[config.mk]
export PLATFORM = asap7
export DESIGN_NAME = mmio_uart_tx
export DESIGN_NICKNAME = d
export VERILOG_FILES = /design/src/rtl/mmio_uart_tx_pkg.sv /design/src/rtl/sync_fifo.sv /design/src/rtl/mmio_uart_tx.sv
export SDC_FILE = /design/constraint.sdc
export NUM_CORES = 1
export LEC_CHECK = 0
export BUFFER_PORTS_ARGS = -buffer_cell BUFx4_ASAP7_75t_R
export CAP_MARGIN = 10
export CORE_MARGIN = 1
export CORE_UTILIZATION = 45
export CORNER = TC
export CTS_CLUSTER_SIZE = 12
export DETAILED_ROUTE_END_ITERATION = 8
export PLACE_DENSITY = 0.78
export SLEW_MARGIN = 20
export SYNTH_ARGS = -nofsm -noshare
export SYNTH_HDL_FRONTEND = slang
export SYNTH_SLANG_ARGS = --single-unit
export TNS_END_PERCENT = 30
[constraint.sdc]
# times in ps, capacitances in fF
create_clock -name clk -period 300 [get_ports clk]
set_input_delay 45 -clock clk [delete_from_list [all_inputs] [get_ports clk]]
set_output_delay 45 -clock clk [all_outputs]
set_load 2 [all_outputs]
[src/rtl/mmio_uart_tx_pkg.sv]
// Shared definitions for the memory-mapped UART transmitter: FSM state
// encoding and the bit positions of the STATUS register.
package mmio_uart_tx_pkg;

    typedef enum logic [1:0] {
        IDLE  = 2'd0,
        START = 2'd1,
        DATA  = 2'd2,
        STOP  = 2'd3
    } uart_tx_state_t;

    localparam int unsigned STAT_FULL  = 0;
    localparam int unsigned STAT_EMPTY = 1;
    localparam int unsigned STAT_BUSY  = 2;
    localparam int unsigned STAT_OVF   = 3;

endpackage

[src/rtl/sync_fifo.sv]
// Single-clock FIFO with extra-MSB pointers. A push into a full FIFO is
// accepted when a pop happens in the same cycle.
module sync_fifo #(
    parameter int unsigned WIDTH = 8,
    parameter int unsigned DEPTH = 8
) (
    input  logic             clk,
    input  logic             reset,
    input  logic             push,
    input  logic [WIDTH-1:0] push_data,
    input  logic             pop,
    output logic [WIDTH-1:0] pop_data,
    output logic             full,
    output logic             empty
);

    localparam int unsigned AW = $clog2(DEPTH);

    logic [WIDTH-1:0] mem [DEPTH];
    logic [AW:0]      wr_ptr;
    logic [AW:0]      rd_ptr;
    logic             do_push;
    logic             do_pop;

    assign full     = (wr_ptr[AW] != rd_ptr[AW]) && (wr_ptr[AW-1:0] == rd_ptr[AW-1:0]);
    assign empty    = (wr_ptr == rd_ptr);
    assign do_pop   = pop && !empty;
    // Freeing a slot this cycle makes room for a simultaneous push.
    assign do_push  = push && (!full || do_pop);
    assign pop_data = mem[rd_ptr[AW-1:0]];

    // Storage array write port.
    always_ff @(posedge clk) begin
        if (do_push) begin
            mem[wr_ptr[AW-1:0]] <= push_data;
        end
    end

    // Pointer advance on accepted push/pop.
    always_ff @(posedge clk or posedge reset) begin
        if (reset) begin
            wr_ptr <= '0;
            rd_ptr <= '0;
        end else begin
            if (do_push) wr_ptr <= wr_ptr + 1'b1;
            if (do_pop)  rd_ptr <= rd_ptr + 1'b1;
        end
    end

endmodule

[src/rtl/mmio_uart_tx.sv]
// Memory-mapped UART transmitter: TXDATA store pushes a byte into a FIFO,
// STATUS load returns {overflow, busy, empty, full}; 8N1 serialiser.
module mmio_uart_tx
    import mmio_uart_tx_pkg::*;
#(
    parameter logic [31:0] BASE_ADDR    = 32'h0000_1000,
    parameter int unsigned CLKS_PER_BIT = 868,
    parameter int unsigned FIFO_DEPTH   = 8
) (
    input  logic        clk,
    input  logic        reset,
    input  logic        memory_write_en,
    input  logic [31:0] memory_write_address,
    input  logic [31:0] memory_write,
    input  logic [31:0] memory_read_address,
    output logic [31:0] memory_read_data,
    output logic        uart_tx
);

    localparam logic [31:0] STATUS_ADDR = BASE_ADDR + 32'd4;
    localparam logic [15:0] BAUD_LAST   = 16'(CLKS_PER_BIT - 1);

    uart_tx_state_t state;
    logic [15:0]    baud_cnt;
    logic [2:0]     bit_idx;
    logic [7:0]     shreg;
    logic           tx_q;
    logic           overflow;

    logic           push;
    logic           pop;
    logic           ovf_clr;
    logic           baud_end;
    logic           fifo_full;
    logic           fifo_empty;
    logic [7:0]     fifo_dout;
    logic [3:0]     status;
    logic           unused_wdata;

    assign unused_wdata = ^memory_write[31:8];

    assign push     = memory_write_en && (memory_write_address == BASE_ADDR);
    assign ovf_clr  = memory_write_en && (memory_write_address == STATUS_ADDR) && memory_write[3];
    assign baud_end = (baud_cnt == BAUD_LAST);
    // Popping at the end of STOP lets the next frame follow with no idle gap.
    assign pop      = !fifo_empty && ((state == IDLE) || ((state == STOP) && baud_end));

    sync_fifo #(
        .WIDTH (8),
        .DEPTH (FIFO_DEPTH)
    ) u_fifo (
        .clk       (clk),
        .reset     (reset),
        .push      (push),
        .push_data (memory_write[7:0]),
        .pop       (pop),
        .pop_data  (fifo_dout),
        .full      (fifo_full),
        .empty     (fifo_empty)
    );

    // STATUS register assembly.
    always_comb begin
        status            = '0;
        status[STAT_FULL]  = fifo_full;
        status[STAT_EMPTY] = fifo_empty;
        status[STAT_BUSY]  = (state != IDLE);
        status[STAT_OVF]   = overflow;
    end

    // Sticky overflow: set by a dropped push, cleared by software.
    always_ff @(posedge clk or posedge reset) begin
        if (reset) begin
            overflow <= 1'b0;
        end else if (push && fifo_full && !pop) begin
            overflow <= 1'b1;
        end else if (ovf_clr) begin
            overflow <= 1'b0;
        end
    end

    // Registered load data, one cycle after the address.
    always_ff @(posedge clk or posedge reset) begin
        if (reset) begin
            memory_read_data <= '0;
        end else if (memory_read_address == STATUS_ADDR) begin
            memory_read_data <= {28'b0, status};
        end else begin
            memory_read_data <= '0;
        end
    end

    // Transmit FSM with registered serial output.
    always_ff @(posedge clk or posedge reset) begin
        if (reset) begin
            state    <= IDLE;
            baud_cnt <= '0;
            bit_idx  <= '0;
            shreg    <= '0;
            tx_q     <= 1'b1;
        end else begin
            case (state)
                IDLE: begin
                    tx_q     <= 1'b1;
                    baud_cnt <= '0;
                    if (pop) begin
                        shreg <= fifo_dout;
                        state <= START;
                        tx_q  <= 1'b0;
                    end
                end
                START: begin
                    if (baud_end) begin
                        baud_cnt <= '0;
                        bit_idx  <= '0;
                        state    <= DATA;
                        tx_q     <= shreg[0];
                    end else begin
                        baud_cnt <= baud_cnt + 16'd1;
                    end
                end
                DATA: begin
                    if (baud_end) begin
                        baud_cnt <= '0;
                        bit_idx  <= bit_idx + 3'd1;
                        if (bit_idx == 3'd7) begin
                            state <= STOP;
                            tx_q  <= 1'b1;
                        end else begin
                            shreg <= {1'b0, shreg[7:1]};
                            tx_q  <= shreg[1];
                        end
                    end else begin
                        baud_cnt <= baud_cnt + 16'd1;
                    end
                end
                STOP: begin
                    if (baud_end) begin
                        baud_cnt <= '0;
                        if (pop) begin
                            shreg <= fifo_dout;
                            state <= START;
                            tx_q  <= 1'b0;
                        end else begin
                            state <= IDLE;
                            tx_q  <= 1'b1;
                        end
                    end else begin
                        baud_cnt <= baud_cnt + 16'd1;
                    end
                end
                default: begin
                    state <= IDLE;
                    tx_q  <= 1'b1;
                end
            endcase
        end
    end

    assign uart_tx = tx_q;

endmodule

Yosys cells after proc, flatten, opt, wreduce, memory -nomap -nowiden
Memories as Yosys holds them, arrays and structs flattened.
Index checks and enable logic that the tools add are counted.

word-level totals
  logic and storage cells = 84
  bits in latches = 0
  input port bits = 99
  RAM bits = 64
  memories = 1
  register bits after elaboration = 71
  ROM bits = 0

cells by class
  bitwise gates (word level) = 0
  $add $sub $neg = 4
  divide/modulo/power cells = 0
  eq/ne operators = 17
  shift-type cells = 0
  $lt $le $gt $ge = 0
  multiplexer cells = 28
  reductions and logical operators = 25
  multipliers = 0

memory list
  memory      depth  width  read ports  clocked after Yosys merged registers in  wr ports  line             RTL
  u_fifo.mem  8      8      1           0                                        1         sync_fifo.sv:19  logic [WIDTH-1:0] mem [DEPTH];

operators by type and width
  kind                                                                count
  32-bit by 13-bit == test with 1-bit output (second input constant)  3
  8-bit 2-to-1 mux                                                    4
  16-bit case mux with 2 select lines                                 1
  8-bit case mux with 3 select lines                                  1
  16-bit by 1-bit adder with 16-bit output (second input constant)    1
  16-bit by 10-bit == test with 1-bit output (second input constant)  1
  16-bit 2-to-1 mux                                                   1
  2-bit != test (second input constant)                               6
  1-bit logical AND                                                   10
  1-bit 2-to-1 mux                                                    10
  2-bit 2-to-1 mux                                                    5
  4-bit by 1-bit adder with 4-bit output (second input constant)      2
  2-bit case mux with 4 select lines                                  1
  3-bit 2-to-1 mux                                                    2
  3-bit case mux with 2 select lines                                  1
  3-bit AND reduction                                                 2
  2-bit nonzero test                                                  3
  5-bit AND reduction                                                 1
  2-bit == test (second input constant)                               2
  4-bit == test                                                       1
  4-bit 2-to-1 mux                                                    1
  1-bit case mux with 4 select lines                                  1
  4-bit AND reduction                                                 1
  3-bit by 1-bit adder with 3-bit output (second input constant)      1
  other kinds (9)                                                     12

Longest topological paths before layout
Gate-level depths: netlist of run 1.

  depth after elaboration = 9
  depth in mapped cells = 9
  depth with buffers taken out = 6

Cells and area by module
From an unflattened synthesis of run 1, not the netlist that was laid out.

second synthesis, totals
  cell total of the unflattened synthesis = 696
  area total of the unflattened synthesis = 88.734 µm²

by module, submodules not included
  module        area each (µm²)  cells an instance  times used
  sync_fifo     55.943           438                1
  mmio_uart_tx  32.790           258                1

Worst setup path after synthesis of run 1
Ideal clock, no wire load.

  path type = flip-flop to flip-flop
  from = reg u_fifo.wr_ptr[2]
  to = reg shreg[1]
  data required time = 275.9 ps
  arrival time = 303.0 ps
  setup time = 24.1 ps
  path slack = -27.0 ps
  stages on the path, launching flop included = 8
  clock period less this slack = 327.0 ps
  path through = DFFASRHQNx1 > XOR2x2 > OR4x1 > BUFx3 > MAJx2 > OA211x2 > OA211x2 > AOI21x1

on the way
  longest elaborated chain between the ends = 6

ends and longest elaborated chain
  what                                    line                 RTL
  start: declaration                      sync_fifo.sv:20      logic [AW:0] wr_ptr;
  start signal: assignment                sync_fifo.sv:45      if (do_push) wr_ptr <= wr_ptr + 1'b1;
  4-bit == test (*)                       sync_fifo.sv:26      assign empty = (wr_ptr == rd_ptr);
  1-bit logical NOT (*)                   mmio_uart_tx.sv:46   assign pop = !fifo_empty && ((state == IDLE) || ((state == STOP) && baud_end));
  1-bit logical AND (*)                   mmio_uart_tx.sv:46
  8-bit 2-to-1 mux (*)                    --
  8-bit 2-to-1 mux                        --
  8-bit case mux with 3 select lines (*)  --
  end signal: assignment                  mmio_uart_tx.sv:107  shreg <= fifo_dout;
  end signal: assignment                  mmio_uart_tx.sv:130  shreg <= {1'b0, shreg[7:1]};
  end signal: assignment                  mmio_uart_tx.sv:141  shreg <= fifo_dout;
  end: declaration                        mmio_uart_tx.sv:26   logic [7:0] shreg;

Mark *: on every way between the ends. The rest lies on a longest branch, timed or not. The select of a mux whose other input is x is not followed.
A chain may end at the register's enable or synchronous reset.

Worst setup path in the final report of run 1
  from = reg u_fifo.rd_ptr[1]
  to = reg shreg[4]

on the way
  longest elaborated chain between the ends = 6
  elaborated cells on any way between the ends = 7
  those cells by class = eq/ne: 1; mux: 3; reduce/logical: 2; memory: 1

ends and longest elaborated chain
  what                                                           line                                      RTL
  start: declaration                                             sync_fifo.sv:21                           logic [AW:0] rd_ptr;
  start signal: assignment                                       sync_fifo.sv:46                           if (do_pop) rd_ptr <= rd_ptr + 1'b1;
  branches (longest 3 deep; another with memory read 8 x 8 bit)  --
  8-bit 2-to-1 mux (*)                                           mmio_uart_tx.sv:106, mmio_uart_tx.sv:140
  8-bit 2-to-1 mux                                               mmio_uart_tx.sv:138                       if (baud_end) begin
  8-bit case mux with 3 select lines (*)                         mmio_uart_tx.sv:102                       case (state)

Every way passes the cells marked *. The select of a mux whose other input is x is not followed.

==> results_dict.tcl, run 1 <==
set metrics [dict create \
    outcome "finished, violations left" \
    violations "negative setup slack" \
    end_kind "flip-flop" \
    antennaDiodeCount 0 \
    wl_m3_um 795 \
    cts_tree "built" \
    tightest_slew_ps 112.8 \
    area_delta_synth_final_pct 24.08 \
    firstDrtPassIters 6 \
    gr-total-overflow 0 \
    wire_per_inst_um 1.835 \
    core_area_um2 183.7 \
    fin_setup_tns_ps -54.49 \
    clk_latency_ps 74 \
    p_leak_nw 108.8 \
    cts-root-buf "BUFx4" \
    ant_nets 0 \
    io_pins 132 \
    synth-main-ff-cell "DFFHQNx1" \
    cp.required_ps 353 \
    clock_sinks 107 \
    p_total_mw 0.6401 \
    die_area_um2 244.9 \
    fin_crit_sh_pct 102.6 \
    die_x_um 15.65 \
    wl_m2_um 679 \
    hold_class "input port to flip-flop" \
    fmax_mhz 3248 \
    start_util_pct 45.64 \
    powerDensity_nw_per_um2 6152 \
    num_vias 6206 \
    viasPerCell 6.652 \
    setup_ws_ps -7.850 \
    async_flop_share_pct 40.19 \
    route.m4.wl_um 179 \
    grt_pass1_wl_mm 2.710 \
    r2r-start "u_fifo.rd_ptr[1]" \
    nets 927 \
    ys_ff_latch 107 \
    num_rows 50 \
    fin_skew_ps 7.986 \
    crit_type "flip-flop to flip-flop" \
    drc 0 \
    drive_above_1_share_pct 40.46 \
    rsz0062_at_grt "yes" \
    peakVddDrop_v 0.002562 \
    die_h_um 15.65 \
    grt_max_degree 32 \
    final_cells 933 \
    setup_viol 10 \
    crit_path_max_fanout 8 \
    fin_util_pct 56.63 \
    gp_congestion 0.5825 \
    slew_violations 0 \
    dp_cells 905 \
    drt_iter0_markers 116 \
    avgSynthCellArea_um2 0.1286 \
    ys_warn_count 1 \
    critPathArrivalTime_ps 361 \
    place_ws_ps -31.57 \
    grt_usage_pct 8.484 \
    synthCells 652 \
    cts_buffers 9 \
    synth_area_um2 83.85 \
    yosysSeqAreaShare_pct 41.70 \
    cts-htree-levels 3 \
    hold_viol_final 0 \
    portBuffers 79 \
    min_from "memory_write[4]" \
    grt_pass1_vias 5648 \
    period_minus_slack_ps 307.8 \
    ys_types 37 \
    clk_path_buf_depth 2 \
    crit_path_start "u_fifo.rd_ptr[1]" \
    maxCapViolCount 0 \
    clk_pin_slew_ps 40 \
    wirelength_mm 1.712 \
    slew_headroom_pct 64.74 \
    crit_path_start_kind "flip-flop" \
    hpwl_mm 1.296 \
]
[routing by layer]
| metal | global-route usage (%) | part of all wire [%] |
|---|---|---|
| M2 | 20.40 | 40 |
| M4 | 2.592 | 10 |
| M3 | 16.01 | 46 |
| M6 | 0 | 0 |
| M5 | 2.578 | 3.2 |
| M7 | 0 | 0 |
[area by class of cell]
class / count / area (um^2)
sequential: 107 / 34.96
inverter: 82 / 3.616
clock buffer: 9 / 0.9185
multi-input combinational: 404 / 41.38
timing repair buffer: 153 / 15.45
clock inverter: 7 / 1.691
tie: 71 / 3.106
fill: 945 / 79.67
tap: 100 / 2.916
[kinds of logic after synthesis]
family / synth area share, %
adders and majority gates: 0.1565
buffers and inverters: 9.529
DFF: 41.70
xor gates and xnor gates: 2.695
and+or+nand+nor: 19.49
other: 0.1043
AOI/OAI and AO/OA: 26.33
[registers in the layout, indices dropped and copies added (netlist names)]
| register | cells |
|---|---|
| overflow | 1 |
| baud_cnt | 16 |
| uart_tx | 1 |
| memory_read_data | 4 |
| state | 2 |
| u_fifo.wr_ptr | 4 |
| shreg | 8 |
| bit_idx | 3 |
| u_fifo.mem | 64 |
| u_fifo.rd_ptr | 4 |
[timing repair]
item | 4_1_cts | 5_1_grt
hold buffers | 1 | 0
pin swaps | 5 | 9
setup endpoints to repair | 79 | 61
setup buffers | 4 | 7
resized for setup | 7 | 4
hold endpoints to repair | 5 | 0
[critical path, cell delays in order, from the launching register on]
cell         delay [ps]
DFFASRHQNx1          76
XOR2x2               36
OR4x1                41
MAJx2                32
OA211x2              47
OA211x2              44
AOI21x1              13
[cell usage in the layout, fill, tap and decap left out, drive strengths merged]
cell       netlist  routed
AND2            39      39
AND3            20      20
AND4            10      10
AND5             3       3
AO21            93      93
AO221            1       1
AO31             1       1
AO32             1       1
AOI21           12      12
BUF             57     162
CKINVDC          0       4
DFFASRHQN       43      43
DFFHQN          64      64
INV             82      85
MAJ              1       1
NAND2           28      28
NOR2            14      14
NOR3             3       3
OA21            68      68
OA211           14      14
OA22            14      14
OAI21           11      11
OAI22            1       1
OR2              8       8
OR3             24      24
OR4             18      18
OR5              6       6
TIEHI            1      43
TIELO            1      28
XNOR2            7       7
XOR2             7       7
[cells in the mapped netlist, types with 2 or more instances]
cell          n  share of area, %
DFFHQNx1     64                22
OR4x1        18               2.2
OR3x1        24               2.5
AO21x1       93               9.7
OR5x1         6              0.83
NOR2x1       14               1.5
OAI21x1      11               1.5
OA21x2       68               8.3
BUFx6f        2              0.35
OA22x2       14               2.4
DFFASRHQNx1  43                19
AND4x1       10               1.2
AND5x1        2              0.28
XNOR2x2       6               1.1
BUFx2        50               4.3
OR2x2         7              0.73
NAND2x1      27               2.8
AND3x1       20               2.1
AND2x2       39               4.1
OA211x2      14               1.9
INVx1        81               4.2
AOI21x1      12               1.7
BUFx3         5              0.52
XOR2x2        7               1.3
NOR3x1        3              0.57
[where the power goes]
group	leakage [nW]	total, mW	switching (mW)	internal, mW
Combinational	86.1	0.0459	0.0218	0.0241
Sequential	20.4	0.349	0.0000000000690	0.349
Clock	2.32	0.245	0.170	0.0755
[metrics by stage]
stage	instance area, um^2	hold slack, ps
CTS	103.2	3.332
global placement	99.77	57.36
finish	104.0	3.415
floorplan	87.25	55.05
detailed placement	99.77	57.25
global route	104.0	0.1137
[path summary, 6_finish.rpt]
path	endpoint	slack [ps]	cells after the start
min	u_fifo.mem[5][4]	3	2
max in group asynchronous	baud_cnt[11]	189	4
min reg2reg	shreg[3]	55	1
max reg2reg	shreg[4]	-8	6
max	shreg[4]	-8	6
min in group asynchronous	baud_cnt[9]	16	3
No activity file was read; power rests on OpenSTA's default activity.
==> run 2, diff against run 1 <==
--- a/config.mk
+++ b/config.mk
@@ -7,12 +7,14 @@
 export LEC_CHECK = 0
 export BUFFER_PORTS_ARGS = -buffer_cell BUFx4_ASAP7_75t_R
 export CAP_MARGIN = 10
+export CELL_PAD_IN_SITES_DETAIL_PLACEMENT = 2
+export CELL_PAD_IN_SITES_GLOBAL_PLACEMENT = 2
 export CORE_MARGIN = 1
-export CORE_UTILIZATION = 45
+export CORE_UTILIZATION = 32
 export CORNER = TC
-export CTS_CLUSTER_SIZE = 12
+export CTS_CLUSTER_SIZE = 10
 export DETAILED_ROUTE_END_ITERATION = 8
-export PLACE_DENSITY = 0.78
+export PLACE_DENSITY = 0.84
 export SLEW_MARGIN = 20
 export SYNTH_ARGS = -nofsm -noshare
 export SYNTH_HDL_FRONTEND = slang
==> run 2 against run 1 <==
  * The flow still finishes with violations (negative setup slack)
  * Fmax is 1.3% lower
  * Sequential cell count did not move
  * Global-route usage is 0.84 points lower
  * Via count increased by 2.0%
  * Critical endpoint is now baud_cnt[14]
==> results_dict.tcl, run 2 (synthesized netlist as in run 1, its figures left out) <==
set metrics [dict create \
    outcome "finished, violations left" \
    violations "negative setup slack" \
    area_delta_synth_final_pct 24.92 \
    clk_path_buf_depth 2 \
    die_area_um2 330.8 \
    maxCapViolCount 0 \
    rsz0062_at_grt "yes" \
    r2r-start "baud_cnt[5]" \
    final_cells 953 \
    hold_ws_ps 3.099 \
    fin_util_pct 40.72 \
    ff2ff_setup_slack_ps -12 \
    num_rows 59 \
    grt_pass1_wl_mm 3.225 \
    cts-htree-levels 3 \
    nets 929 \
    core_area_um2 257.2 \
    cp.required_ps 353 \
    setup_ws_ps -11.98 \
    start_util_pct 32.60 \
    setup_viol 11 \
    ant_nets 0 \
    hpwl_mm 1.569 \
    end_kind "flip-flop" \
    drive_above_1_share_pct 40.96 \
    gr-total-overflow 0 \
    fin_crit_sh_pct 104.0 \
    fin_setup_tns_ps -69.74 \
    firstDrtPassIters 4 \
    grt_usage_pct 7.639 \
    hold_class "input port to flip-flop" \
    viasPerCell 6.644 \
    tightest_slew_ps 88.41 \
    clk_latency_ps 74 \
    io_pins 132 \
    clock_sinks 107 \
    slew_headroom_pct 72.37 \
    peakVddDrop_v 0.002437 \
    powerDensity_nw_per_um2 6239 \
    wire_per_inst_um 2.199 \
    reg2regPathDepth 6 \
    die_x_um 18.19 \
    grt_pass1_vias 6370 \
    gp_congestion 0.5469 \
    final_cell_mix "AO21x1, BUFx4, INVx1" \
    whs_path_depth 2 \
    grt_max_degree 29 \
    slew_violations 0 \
    num_vias 6332 \
    period_minus_slack_ps 312.0 \
    drt_iter0_markers 99 \
    cts_tree "built" \
    critPathArrivalTime_ps 365 \
    r2r_end "baud_cnt[14]" \
    fin_skew_ps 9.422 \
    die_h_um 18.19 \
    min_to "u_fifo.mem[0][7]" \
    min_from "memory_write[7]" \
    cts-root-buf "BUFx4" \
    crit_path_start_kind "flip-flop" \
    portBuffers 79 \
    fmax_mhz 3205 \
    cts_buffers 9 \
    layout_commonest_cell "AO21x1" \
    antennaDiodeCount 0 \
    dp_cells 923 \
    crit_path_max_fanout 3 \
    largest_reg_flops 64 \
    clk_pin_slew_ps 39 \
    hold_viol_final 0 \
    p_leak_nw 109.4 \
    crit_type "flip-flop to flip-flop" \
    drc 0 \
    wirelength_mm 2.096 \
]
## run 2: per-layer routing
metal / vias up / global-route usage (%) / wire length, um
M1: 2482 / - / -
M2: 3546 / 17.53 / 859
M3: 241 / 15.83 / 1044
M4: 63 / 1.782 / 126
M5: 0 / 2.002 / 64
M6: 0 / 0 / 0
M7: - / 0 / 0
## run 2: what timing repair did
item / CTS / global route
gates resized for setup: 12 / 6
endpoints found under the setup margin: 82 / 60
gates cloned: 0 / 2
endpoints found under the hold margin: 16 / 10
setup buffers: 3 / 4
hold buffers: 1 / 4
pin swaps: 18 / 16
## run 2: report_power, final
part	internal, mW	switching (mW)
clock network	0.0782	0.180
logic	0.0248	0.0222
registers	0.349	0.0000000000665
## run 2: per-stage QoR
| step | setup slack, ps | power, mW | area (um^2) |
|---|---|---|---|
| 2_1_floorplan | -24.83 | 0.3842 | 87.25 |
| 3_3_place_gp | -34.76 | 0.4094 | 100.3 |
| 3_5_place_dp | -37.28 | 0.4097 | 100.3 |
| 4_1_cts | -10.60 | 0.6540 | 103.7 |
| 5_1_grt | -17.97 | 0.6696 | 104.7 |
| 6_report | -11.98 | 0.6535 | 104.7 |
## run 2: worst max-delay path, cell delays in order (launching register included)
cell	delay [ps]
DFFASRHQNx1	72
BUFx3	26
OR4x1	41
OR5x1	53
OR3x1	41
XOR2x2	39
AND2x2	19
## run 2: area by class of cell
| type | instances | area (um^2) |
|---|---|---|
| timing repair buffer | 155 | 15.63 |
| clock buffer | 9 | 0.9185 |
| multi-input combinational | 404 | 41.61 |
| tap | 118 | 3.441 |
| tie | 71 | 3.106 |
| sequential | 107 | 34.96 |
| fill | 1576 | 152.5 |
| inverter | 82 | 3.645 |
| clock inverter | 7 | 1.429 |
## run 2: worst max-delay path by stage
stage | start | endpoint | slack (ps) | cells after the start
after CTS | u_fifo.rd_ptr[2] | shreg[1] | -11 | 6
after floorplan | u_fifo.wr_ptr[2] | shreg[1] | -25 | 7
final | baud_cnt[5] | baud_cnt[14] | -12 | 6
after global routing | baud_cnt[5] | baud_cnt[14] | -18 | 6
after detailed placement | memory_write_address[21] | u_fifo.mem[2][5] | -37 | 8
after global placement | memory_write_address[21] | u_fifo.mem[2][4] | -35 | 8
==> run 3, diff against run 2 <==
--- a/config.mk
+++ b/config.mk
@@ -5,18 +5,22 @@
 export SDC_FILE = /design/constraint.sdc
 export NUM_CORES = 1
 export LEC_CHECK = 0
+export ABC_CLOCK_PERIOD_IN_PS = 300
 export BUFFER_PORTS_ARGS = -buffer_cell BUFx4_ASAP7_75t_R
 export CAP_MARGIN = 10
 export CELL_PAD_IN_SITES_DETAIL_PLACEMENT = 2
 export CELL_PAD_IN_SITES_GLOBAL_PLACEMENT = 2
 export CORE_MARGIN = 1
-export CORE_UTILIZATION = 32
+export CORE_UTILIZATION = 33
 export CORNER = TC
 export CTS_CLUSTER_SIZE = 10
 export DETAILED_ROUTE_END_ITERATION = 8
-export PLACE_DENSITY = 0.84
+export PLACE_DENSITY = 0.86
+export REMOVE_ABC_BUFFERS = 1
 export SLEW_MARGIN = 20
 export SYNTH_ARGS = -nofsm -noshare
 export SYNTH_HDL_FRONTEND = slang
+export SYNTH_HIERARCHICAL = 1
+export SYNTH_MINIMUM_KEEP_SIZE = 0
 export SYNTH_SLANG_ARGS = --single-unit
 export TNS_END_PERCENT = 30
==> run 3 against run 2 <==
  * Highest routed layer unchanged
  * Synthesized area increased by 5.8%
  * Sequential cell count unchanged
  * Largest power group unchanged
  * Routed wire length increased by 6.0%
  * Clock power about the same
  * Core utilization decreased by 0.49 points
  * The flow still finishes with violations (negative setup slack)
==> results_dict.tcl, run 3 <==
set metrics [dict create \
    outcome "finished, violations left" \
    violations "negative setup slack" \
    p_leak_nw 108.7 \
    synth_top_area_share_pct 21.03 \
    crit_type "flip-flop to flip-flop" \
    end_kind "flip-flop" \
    hpwl_mm 1.630 \
    fmax_mhz 2584 \
    fin_util_pct 40.24 \
    wl_m3_mm 1.052 \
    drc 0 \
    synth_commonest_cells "INVx1, AO21x1, BUFx2, DFFHQNx1, AND4x1" \
    gr-total-overflow 0 \
    die_h_um 18.40 \
    r2r-start "u_fifo/wr_ptr[1]" \
    setup_ws_ps -87.03 \
    period_minus_slack_ps 387.0 \
    area_delta_synth_final_pct 20.19 \
    avgSynthCellArea_um2 0.1275 \
    dp_cells 949 \
    portBuffers 79 \
    drt_iter0_markers 138 \
    start_util_pct 33.48 \
    cts-root-buf "BUFx4" \
    seq_power_share_pct 53.3 \
    maxCapViolCount 0 \
    largest_reg_flops 64 \
    cp.required_ps 358 \
    netSwitchingFraction_pct 27.69 \
    clkPwrFrac_pct 39.6 \
    ys_ff_latch 107 \
    wirelength_mm 2.222 \
    grt_max_degree 45 \
    r2r_end "u_fifo/mem[0][2]" \
    yosysSeqAreaShare_pct 39.40 \
    fin_skew_ps 9.281 \
    clk_latency_ps 73 \
    synth_area_leader_cell "DFFHQNx1" \
    fin_crit_sh_pct 129.0 \
    hold_ws_ps 9.231 \
    p_sw_mw 0.1825 \
    die_area_um2 338.5 \
    clk_path_buf_depth 2 \
    antennaDiodeCount 0 \
    critPathArrivalTime_ps 445 \
    firstDrtPassIters 4 \
    tightest_slew_ps 121.4 \
    final_cell_mix "INVx1, BUFx4, AO21x1" \
    drive_above_1_share_pct 31.54 \
    synthCells 696 \
    synth-main-ff-cell "DFFHQNx1" \
    final_cells 976 \
    clock_sinks 107 \
    place_ws_ps -72.20 \
    core_area_um2 265.1 \
    layout_commonest_cell "INVx1" \
    power_frac_comb_pct 7.1 \
    p_total_mw 0.6591 \
    ys_types 40 \
    rsz0062_at_grt "yes" \
    viasPerCell 6.894 \
    reg2regPathDepth 9 \
    slew_headroom_pct 62.05 \
    num_vias 6729 \
    cts-htree-levels 3 \
    slew_violations 0 \
    ff2ff_setup_slack_ps -87 \
    cts_tree "built" \
    async_flop_share_pct 40.19 \
    grt_pass1_vias 6608 \
    route.m4.wl_um 165 \
    clk_pin_slew_ps 32 \
    grt_usage_pct 7.679 \
    setup_viol 81 \
    ant_nets 0 \
    peakVddDrop_v 0.003230 \
    wl_m2_um 931 \
    num_rows 60 \
    grt_pass1_wl_mm 3.366 \
    synthTopCellsByArea "DFFHQNx1, DFFASRHQNx1, AO21x1, AND4x1, BUFx2" \
    cts_buffers 9 \
    wire_per_inst_um 2.277 \
    powerDensity_nw_per_um2 6180 \
    io_pins 132 \
    top_layer_used "M5" \
    ys_warn_count 33 \
    die_x_um 18.40 \
    hold_viol_final 0 \
    crit_path_max_fanout 15 \
    synth_most_common_cell "INVx1" \
    crit_path_start_kind "flip-flop" \
    nets 950 \
    synth_area_um2 88.73 \
    intPower_mw 0.4765 \
    gp_congestion 0.5546 \
    hold_class "input port to asynchronous set/reset pin" \
]
run 3: worst max-delay path by stage:
stage / startpoint / to / slack (ps) / cells after the start
floorplan: u_fifo/rd_ptr[0] / u_fifo/wr_ptr[3] / -324 / 8
global placement: baud_cnt[5] / u_fifo/mem[5][7] / -64 / 9
detailed placement: baud_cnt[6] / u_fifo/mem[0][2] / -72 / 9
CTS: baud_cnt[0] / u_fifo/mem[0][2] / -73 / 9
global route: baud_cnt[0] / u_fifo/mem[0][2] / -91 / 9
finish: u_fifo/wr_ptr[1] / u_fifo/mem[0][2] / -87 / 9
run 3: metrics by stage:
step           instance area (um^2)  setup TNS, ps
2_1_floorplan                 85.12         -23002
3_3_place_gp                  102.6          -4311
4_1_cts                       106.0          -4909
5_1_grt                       106.7          -6194
6_report                      106.7          -5802
3_5_place_dp                  102.6          -4836
run 3: logic make-up after synthesis:
family | after synthesis | share of synthesized area (%)
AO/OA/AOI/OAI | 160 | 18.42
XOR/XNOR | 18 | 3.286
buffers and inverters | 173 | 12.26
flip-flops | 107 | 39.40
other | 3 | 0.1479
AND/OR/NAND/NOR | 235 | 26.49
run 3: critical path: stages (launching register included):
cell	delay, ps
DFFASRHQNx1	72
XOR2x2	38
OR4x1	42
INVx1	17
AO21x1	24
INVx2	14
OR5x2	66
BUFx6f	36
NAND3x2	29
AO21x1	28
run 3: cell type report:
cell class | instances | area, um^2
Clock inverter | 6 | 1.225
Sequential cell | 107 | 34.96
Timing Repair Buffer | 150 | 15.06
Tap cell | 120 | 3.499
Multi-Input combinational cell | 414 | 43.13
Inverter | 98 | 4.316
Fill cell | 1627 | 158.4
Tie cell | 71 | 3.106
Clock buffer | 10 | 1.356
run 3: timing repair:
item / 4_1_cts / 5_1_grt
endpoints found under the hold margin: 16 / 0
setup buffers: 5 / 1
hold buffers: 1 / 0
setup endpoints to repair: 80 / 88
gates resized for setup: 7 / 6
cloned: 0 / 4
pin swaps: 17 / 9
run 3: power by group through the flow:
| stage | logic (mW) | registers (mW) | clock network (mW) |
|---|---|---|---|
| finish | 0.0466 | 0.351 | 0.261 |
| CTS | 0.0463 | 0.351 | 0.265 |
| detailed placement | 0.0460 | 0.367 | 0 |
| global placement | 0.0454 | 0.367 | 0 |
| floorplan | 0.0126 | 0.367 | 0 |
| global route | 0.0489 | 0.351 | 0.276 |
run 3: layer usage:
| layer | GRT usage [%] | vias to the layer above |
|---|---|---|
| M7 | 0 | - |
| M6 | 0 | 0 |
| M5 | 2.081 | 0 |
| M4 | 2.118 | 70 |
| M3 | 15.33 | 304 |
| M2 | 17.96 | 3750 |
| M1 | - | 2605 |
